File: config.mk
export PLATFORM = ihp-sg13g2
export DESIGN_NAME = mux_rr_arbiter
export DESIGN_NICKNAME = d
export VERILOG_FILES = /design/src/rtl/mux_rr_arbiter.sv
export SDC_FILE = /design/constraint.sdc
export NUM_CORES = 1
export LEC_CHECK = 0
export BUFFER_PORTS_ARGS = -buffer_cell sg13g2_buf_2
export CAP_MARGIN = 20
export CELL_PAD_IN_SITES_DETAIL_PLACEMENT = 0
export CELL_PAD_IN_SITES_GLOBAL_PLACEMENT = 1
export CORE_MARGIN = 24
export CORE_UTILIZATION = 35
export DETAILED_ROUTE_END_ITERATION = 10
export PLACE_DENSITY = 0.94
export REMOVE_ABC_BUFFERS = 1
export SLEW_MARGIN = 20
export SYNTH_ARGS = -nofsm -noshare
export SYNTH_HDL_FRONTEND = slang
export SYNTH_SLANG_ARGS = --single-unit
File: constraint.sdc
create_clock -name clk -period 2.28 [get_ports clk]
set_input_delay 0.456 -clock clk [delete_from_list [all_inputs] [get_ports clk]]
set_output_delay 0.456 -clock clk [all_outputs]
set_load 0.01 [all_outputs]
File: src/rtl/mux_rr_arbiter.sv
// Round-robin arbiter and sequencer for a shared N:1 select mux with valid/ready output.
// Optional per-grant burst limit enabled by defining MUX_ARB_BURST_EN.
module mux_rr_arbiter #(
  parameter int N         = 4,
  parameter int DW        = 8,
  parameter int SW        = $clog2(N),
  parameter int MAX_BURST = 4
) (
  input  logic            clk,
  input  logic            rst,
  input  logic [N-1:0]    req,
  input  logic [N*DW-1:0] din,
  output logic [N-1:0]    gnt,
  output logic [SW-1:0]   sel,
  output logic [N-1:0]    ack,
  output logic            o_valid,
  output logic [DW-1:0]   o_data,
  input  logic            o_ready
);

  localparam int CW = $clog2(MAX_BURST + 1);

  typedef enum logic {
    IDLE  = 1'b0,
    GRANT = 1'b1
  } state_t;

  state_t        state, state_nxt;
  logic [N-1:0]  gnt_nxt;
  logic [SW-1:0] sel_nxt;
  logic [SW-1:0] ptr, ptr_nxt;
  logic [CW-1:0] beat_cnt, beat_cnt_nxt;
  logic          xfer;
  logic          found;
  logic [SW-1:0] winner;
  logic          release_gnt;

  // State register
  // NOTE: non-blocking assignments keep every register updating from the same pre-edge values.
  always_ff @(posedge clk) begin
    if (rst) begin
      state    <= IDLE;
      gnt      <= '0;
      sel      <= '0;
      ptr      <= '0;
      beat_cnt <= '0;
    end else begin
      state    <= state_nxt;
      gnt      <= gnt_nxt;
      sel      <= sel_nxt;
      ptr      <= ptr_nxt;
      beat_cnt <= beat_cnt_nxt;
    end
  end

  // Next-state logic
  // NOTE: every variable gets a default first so no path through this block infers a latch.
  always_comb begin
    state_nxt    = state;
    gnt_nxt      = gnt;
    sel_nxt      = sel;
    ptr_nxt      = ptr;
    beat_cnt_nxt = beat_cnt;
    found        = 1'b0;
    winner       = '0;
    release_gnt  = 1'b0;

    // Rotating priority search; SW-bit addition wraps modulo N since N is a power of 2.
    for (int i = 0; i < N; i++) begin
      if (!found && req[ptr + SW'(i)]) begin
        found  = 1'b1;
        winner = ptr + SW'(i);
      end
    end

    unique case (state)
      IDLE: begin
        if (found) begin
          state_nxt    = GRANT;
          gnt_nxt      = N'(1) << winner;
          sel_nxt      = winner;
          beat_cnt_nxt = '0;
        end
      end
      GRANT: begin
        if (!req[sel]) begin
          release_gnt = 1'b1;
        end else if (xfer) begin
          if (beat_cnt != CW'(MAX_BURST)) beat_cnt_nxt = beat_cnt + 1'b1;
`ifdef MUX_ARB_BURST_EN
          if (beat_cnt == CW'(MAX_BURST - 1)) release_gnt = 1'b1;
`endif
        end
        if (release_gnt) begin
          state_nxt = IDLE;
          gnt_nxt   = '0;
          ptr_nxt   = (sel == SW'(N - 1)) ? '0 : sel + 1'b1;
        end
      end
      default: state_nxt = IDLE;
    endcase
  end

  // Output logic
  always_comb begin
    o_valid = (state == GRANT) && req[sel];
    xfer    = o_valid && o_ready;
    ack     = gnt & {N{xfer}};
    o_data  = din[sel*DW +: DW];
  end

endmodule
==> run metrics, run 1 <==
via count=between 800 and 900; grt Metal2 use=14.6%; CP required=1.82 ns; post-layout min period=approximately 1.6 ns; Initial Util=roughly 37%; cell breakdown of the critical path=buf_1, mux4_1, buf_2; hold_buf cts=0; CTS tree=done; hold slack=0.314 ns; CP Capture Point=o_data[2]; Seq pwr share=53.1%; Metal4 Wirelength=12 µm; RSZ-0062 raised after global routing=false; slowest CP cell=buf_1; worst hold path class=reg2reg; outcome=completed; pwr/cell area=223 nW/µm²; post-layout net count=between 150 and 200; global routing usage on Metal3=5.54%; CTS H-tree lvls=1; top cell type's share of synthesized area=a little under a third; initial antenna violation count=0; Yosys reg bits=9; CP startpoint kind=flip-flop; yosys warns=1; ranking of synthesized cells by area=dfrbpq_1 (31%), mux4_1 (24%), o21ai_1 (5.7%); routed wl Metal3=1430 µm; R2R Setup Slk=about 1.3 ns; Worst Path Buf+Inv=2; Root Buffer=buf_2; period utilization=72.0%; Reg-to-Reg Start=ptr[1]$_SDFFE_PP0P_; Worst path max stage delay=0.34 ns; IO buf count=57; CP arrival=1.19 ns; CP Class=reg2out; Pre-Repair DR Iteration Count=4; Boundary Pins=between 50 and 60; Worst setup EP type=primary output; num rows=16; Worst-Skew Late Latency=between 0.15 and 0.2 ns; Sink Count=9; critical path depth=3; vias in the first global route=879; Vias/cell=5.46; P_sw=0.110 mW; busiest grt layer=Metal2; DR DRC count=0; core area=3860 µm²; crit-path leading delay family=buffers and inverters; Final Hold Vio Count=0; CTS clk-pin slew, worst paths=0.06 ns; drt first-iter violations=between 50 and 60; mapped cell area=around 1400 µm²; fill cell count=243; Metal4 global-route usage=0%; storage element area=approximately 440 µm²; largest area contributor in the netlist=dfrbpq_1; Total Wirelength=4300 µm; Sw Share=between 20% and 30%; Antenna Nets Post-Route=0; Final HPWL DP=3790 µm; largest net degree at the start of global routing=9; Crit Path Max Fanout=8; Final setup viols=0; Final Slew Violations=0; count of cell types in the netlist=27; first-pass GRT wire length=6290 µm; max-fanout violation count=0; Die Y=approximately 110 µm; Max Cap Viol=0; DRT Metal2 WL=about 2900 µm; Syn Area/Cell=17.0 µm²; Clk network pwr share=13.5%; Reg2Reg Depth=5; area grow syn2layout=42.8%; TAP cells=0; Slew headroom=slightly below 90%; clock skew=0.00750 ns; DR WL/cell=27.9 µm; postcts setup bufs=0; CP Launch Point=sel[0]$_SDFFE_PP0P_; combinational group share of total power=33.4%; FF-to-FF End=gnt[3]$_SDFFE_PP0P_; leak pwr=121 nW; CTS buffer count=3; Post-synth top cells=dfrbpq_1 (9), mux4_1 (9), o21ai_1 (9), a21oi_1 (6), nand2b_1 (6); Setup TNS Final=0 ns; fmax=just over 600 MHz; CTS Buffer Depth=2; Tot GR Track Use=4.74%; Die Area=12500 µm²; synthesized instance count=84; layout cell share with drive strength beyond 1=42.2%; multi-input logic area=934 µm²; post-synthesis sequential area ratio=30.8%; gpl congestion=0.524; Die Wd=112 µm; Pint=0.345 mW; ys flop type=dfrbpq_1; post-cts sizing count=0; antenna cell count=0; Max rail drop VDD=between 0.0015 and 0.002 V; Worst-Margin Slew=0.340 ns; Overflow after GRT=0
layout make-up:
class / instances / area share, %
Clock inverter: 1 / 0.267
Tie cell: 9 / 3.20
Multi-Input combinational cell: 67 / 45.8
Sequential cell: 9 / 21.6
Clock buffer: 3 / 1.33
Timing Repair Buffer: 61 / 26.8
Inverter: 4 / 1.07
flip-flops by register name (all words and copies together) (netlist names):
signal and flops:
sel 2, gnt 4, state 1, ptr 2
placed cells by master, fill, tap and decap left out, types with 2 or more instances in the layout:
cell type and count:
o21ai_1 9, inv_1 5, nand2b_1 6, dfrbpq_1 9, nor3_1 3, or3_1 2, nand2_1 3, buf_2 60
a21oi_1 6, buf_1 4, nand4_1 4, mux4_1 9, tiehi 9, nand3b_1 3, and2_1 5, nor2_1 4
nor2b_1 3
per-layer routing:
metal	up-vias	share of wire [%]
Metal5	-	0
Metal4	0	0.28
Metal3	4	33
Metal2	374	66
Metal1	463	-
power by group through the flow:
stage	logic, mW	clock network (mW)	registers, mW
4_1_cts	0.153	0.0638	0.242
6_report	0.152	0.0614	0.242
3_5_place_dp	0.152	0	0.246
3_3_place_gp	0.149	0	0.245
2_1_floorplan	0.0809	0	0.252
5_1_grt	0.166	0.0706	0.243
stage by stage:
step,instances,instance area (µm²),power [mW],worst slack [ns],utilization [%]
2_1_floorplan,89,1460,0.333,0.741,-
3_3_place_gp,150,2010,0.395,0.686,52.0
3_5_place_dp,150,2010,0.398,0.663,52.0
4_1_cts,154,2040,0.459,0.608,52.9
5_1_grt,154,2040,0.480,0.552,52.9
6_report,154,2040,0.455,0.638,52.9
worst register-to-register path, stage delays in order, from the launching register on:
cell and delay, ns:
dfrbpq_1 0.21, buf_1 0.14, nand2_1 0.06, a21oi_1 0.07, or4_1 0.26, o21ai_1 0.09
kinds of logic after synthesis:
family	Yosys count	synth area share, %
buffers and inverters	7	3.30
DFF	9	30.8
AOI/OAI and AO/OA	17	11.4
other	1	0.508
muxes	11	26.6
and+or+nand+nor	39	27.3
worst min path at each step:
| stage | start | end | slack (ns) | cells past startpoint |
|---|---|---|---|---|
| 6_report | gnt[2]$_SDFFE_PP0P_ | gnt[2]$_SDFFE_PP0P_ | 0.31 | 2 |
| 5_1_grt | gnt[2]$_SDFFE_PP0P_ | gnt[2]$_SDFFE_PP0P_ | 0.34 | 2 |
| 3_5_place_dp | gnt[2]$_SDFFE_PP0P_ | gnt[2]$_SDFFE_PP0P_ | 0.30 | 2 |
| 4_1_cts | gnt[2]$_SDFFE_PP0P_ | gnt[2]$_SDFFE_PP0P_ | 0.32 | 2 |
| 2_1_floorplan | ptr[0]$_SDFFE_PP0P_ | ptr[0]$_SDFFE_PP0P_ | 0.30 | 2 |
| 3_3_place_gp | gnt[0]$_SDFFE_PP0P_ | gnt[0]$_SDFFE_PP0P_ | 0.30 | 2 |
Note: power is estimated with default switching activity, not from simulation.
==> run 2: changes to the inputs <==
- CORE_UTILIZATION: 35 -> 32
- PLACE_DENSITY: 0.94 -> 0.87
- clock period: 2.28 -> 1.6 ns (I/O delays scaled with it)
==> run 2 against run 1 <==
Setup slack lost 0.47 ns. Sequential power grew 42%. Worst hold slack lost 0.00095 ns. Combinational power grew 45%. Critical path depth grew 2. Total power grew 45%. Via count grew 4.5%. Global-route usage grew 0.22 points. Register-to-register slack lost 0.79 ns. Sequential cell count is the same. Sequential share of layout area is essentially flat. Non-clock buffer count is the same. Critical path type unchanged. Largest cell class unchanged. Largest power group unchanged.
==> run metrics, run 2 (synthesis results as in run 1) <==
outcome=completed; CP startpoint kind=flip-flop; post-cts sizing count=0 (unchanged); DR DRC count=0 (unchanged); Setup TNS Final=0 ns (unchanged); antenna cell count=0 (unchanged); Boundary Pins=58 (unchanged); Worst setup EP type=primary output; Slew headroom=88.5% (+2.1 points); Sink Count=9 (unchanged); Final setup viols=0 (unchanged); vias in the first global route=936 (+6.5%); Tot GR Track Use=4.95% (+0.22 points); num rows=17 (+1); CTS H-tree lvls=1 (unchanged); Worst Hold Depth=2 (unchanged); commonest cells after routing, fill and taps aside=buf_2 (61), mux4_1 (9), o21ai_1 (9), dfrbpq_1 (9), tiehi (9); Root Buffer=buf_2; clock skew=0.00431 ns (-0.00319 ns); CTS clk-pin slew, worst paths=0.07 ns (about the same); Most flops, register=gnt; Final Hold Vio Count=0 (unchanged); largest net degree at the start of global routing=9 (unchanged); period utilization=89.5%; pwr/cell area=323 nW/µm² (+45%); worst hold path class=in2reg; Die Area=13200 µm² (+5.3%); DRT Metal2 WL=2800 µm (-2.0%); most common cell after layout, fill and taps aside=buf_2; Worst-Margin Slew=0.288 ns (-0.0524 ns); initial antenna violation count=0 (unchanged); CP Capture Point=ack[3]; biggest regs=gnt (4), ptr (2), sel (2); drt first-iter violations=89 (+75%); Vias/cell=5.71 (+4.5%); Max rail drop VDD=0.00395 V (+160%); Total Wirelength=4590 µm (+6.7%); post-layout min period=1.43 ns; CP arrival=1.11 ns (-0.08 ns); routed wl Metal3=1720 µm (+20%); CP Class=reg2out; Pre-Repair DR Iteration Count=4 (unchanged); Max Cap Viol=0 (unchanged); RSZ-0062 raised after global routing=false; via count=879 (+4.5%); Overflow after GRT=0 (unchanged); Layout Cells excl Fill=154 (unchanged); layout cell share with drive strength beyond 1=42.9% (+0.65 points); max-fanout violation count=0 (unchanged); Initial Util=33.3% (-3.7 points); Antenna Nets Post-Route=0 (unchanged); CTS tree=done; area grow syn2layout=42.9% (about the same); Crit Path Max Fanout=7 (-1); Post-Place Cells=150 (unchanged); max FFs per register=4 (unchanged); Die Y=115 µm (+2.6%); postcts setup bufs=0 (unchanged); CP required=1.28 ns (-0.54 ns); Die Wd=115 µm (+2.6%); DR WL/cell=29.8 µm (+6.7%); leak pwr=152 nW (+26%); post-layout net count=194 (unchanged); IO buf count=57 (unchanged); Metal4 Wirelength=64 µm (+430%); gpl congestion=0.564 (+7.7%); FF-to-FF End=gnt[0]$_SDFFE_PP0P_; Final Slew Violations=0 (unchanged); R2R Setup Slk=0.52 ns (-0.79 ns); core area=4290 µm² (+11%); first-pass GRT wire length=6850 µm (+8.9%); Worst-Skew Late Latency=0.17 ns (about the same); fmax=698 MHz; TAP cells=0 (unchanged); Reg-to-Reg Start=ptr[1]$_SDFFE_PP0P_; Reg2Reg Depth=5 (unchanged); hold_buf cts=0 (unchanged); CP Launch Point=sel[0]$_SDFFE_PP0P_; CTS buffer count=3 (unchanged); CTS Buffer Depth=2 (unchanged); Final HPWL DP=4040 µm (+6.7%)
-- run 2: changes by cell type in the layout (fill, tap and decap cells not counted) --
cell   delta
buf_1     -1
buf_2     +1
-- run 2: worst max-delay path, stage by stage, from the launching register on --
cell	delay, ns
dfrbpq_1	0.29
mux4_1	0.28
and2_2	0.11
and2_1	0.10
and2_1	0.08
buf_2	0.08
-- run 2: worst min-delay path by stage --
stage                        startpoint                  end  slack, ns
floorplan           ptr[0]$_SDFFE_PP0P_  ptr[0]$_SDFFE_PP0P_       0.30
global placement    gnt[3]$_SDFFE_PP0P_  gnt[3]$_SDFFE_PP0P_       0.30
detailed placement  gnt[3]$_SDFFE_PP0P_  gnt[3]$_SDFFE_PP0P_       0.31
CTS                                 rst  ptr[0]$_SDFFE_PP0P_       0.31
global route                        rst  ptr[0]$_SDFFE_PP0P_       0.31
finish                              rst  ptr[0]$_SDFFE_PP0P_       0.31
-- run 2: metal layers --
metal,share of wire (%),vias to the layer above,GRT usage (%)
Metal1,-,463,-
Metal2,61,393,14.9
Metal3,38,23,6.08
Metal4,1.4,0,0
Metal5,0,-,0
-- run 2: final cells by class --
| cell class | count | area [µm²] |
|---|---|---|
| clock buffers | 3 | 27.2 |
| clock inverters | 1 | 5.44 |
| fillers | 264 | 2240 |
| inverters | 4 | 21.8 |
| multi-input cells | 67 | 934 |
| flip-flops and latches | 9 | 441 |
| tie cells | 9 | 65.3 |
| repair buffers | 61 | 548 |
-- run 2: where the power goes --
group	internal (mW)	switching (mW)
Sequential	0.329	0.0145
Clock	0.0393	0.0565
Combinational	0.124	0.0970
-- run 2: per-stage QoR --
stage	worst slack (ns)	utilization (%)	hold WS (ns)	instance area (µm²)	power (mW)
6_report	0.168	47.7	0.313	2040	0.660
4_1_cts	0.143	47.7	0.308	2040	0.664
2_1_floorplan	0.197	-	0.297	1460	0.475
3_3_place_gp	0.253	46.9	0.300	2010	0.563
5_1_grt	0.0562	47.7	0.306	2040	0.695
3_5_place_dp	0.240	46.9	0.305	2010	0.569
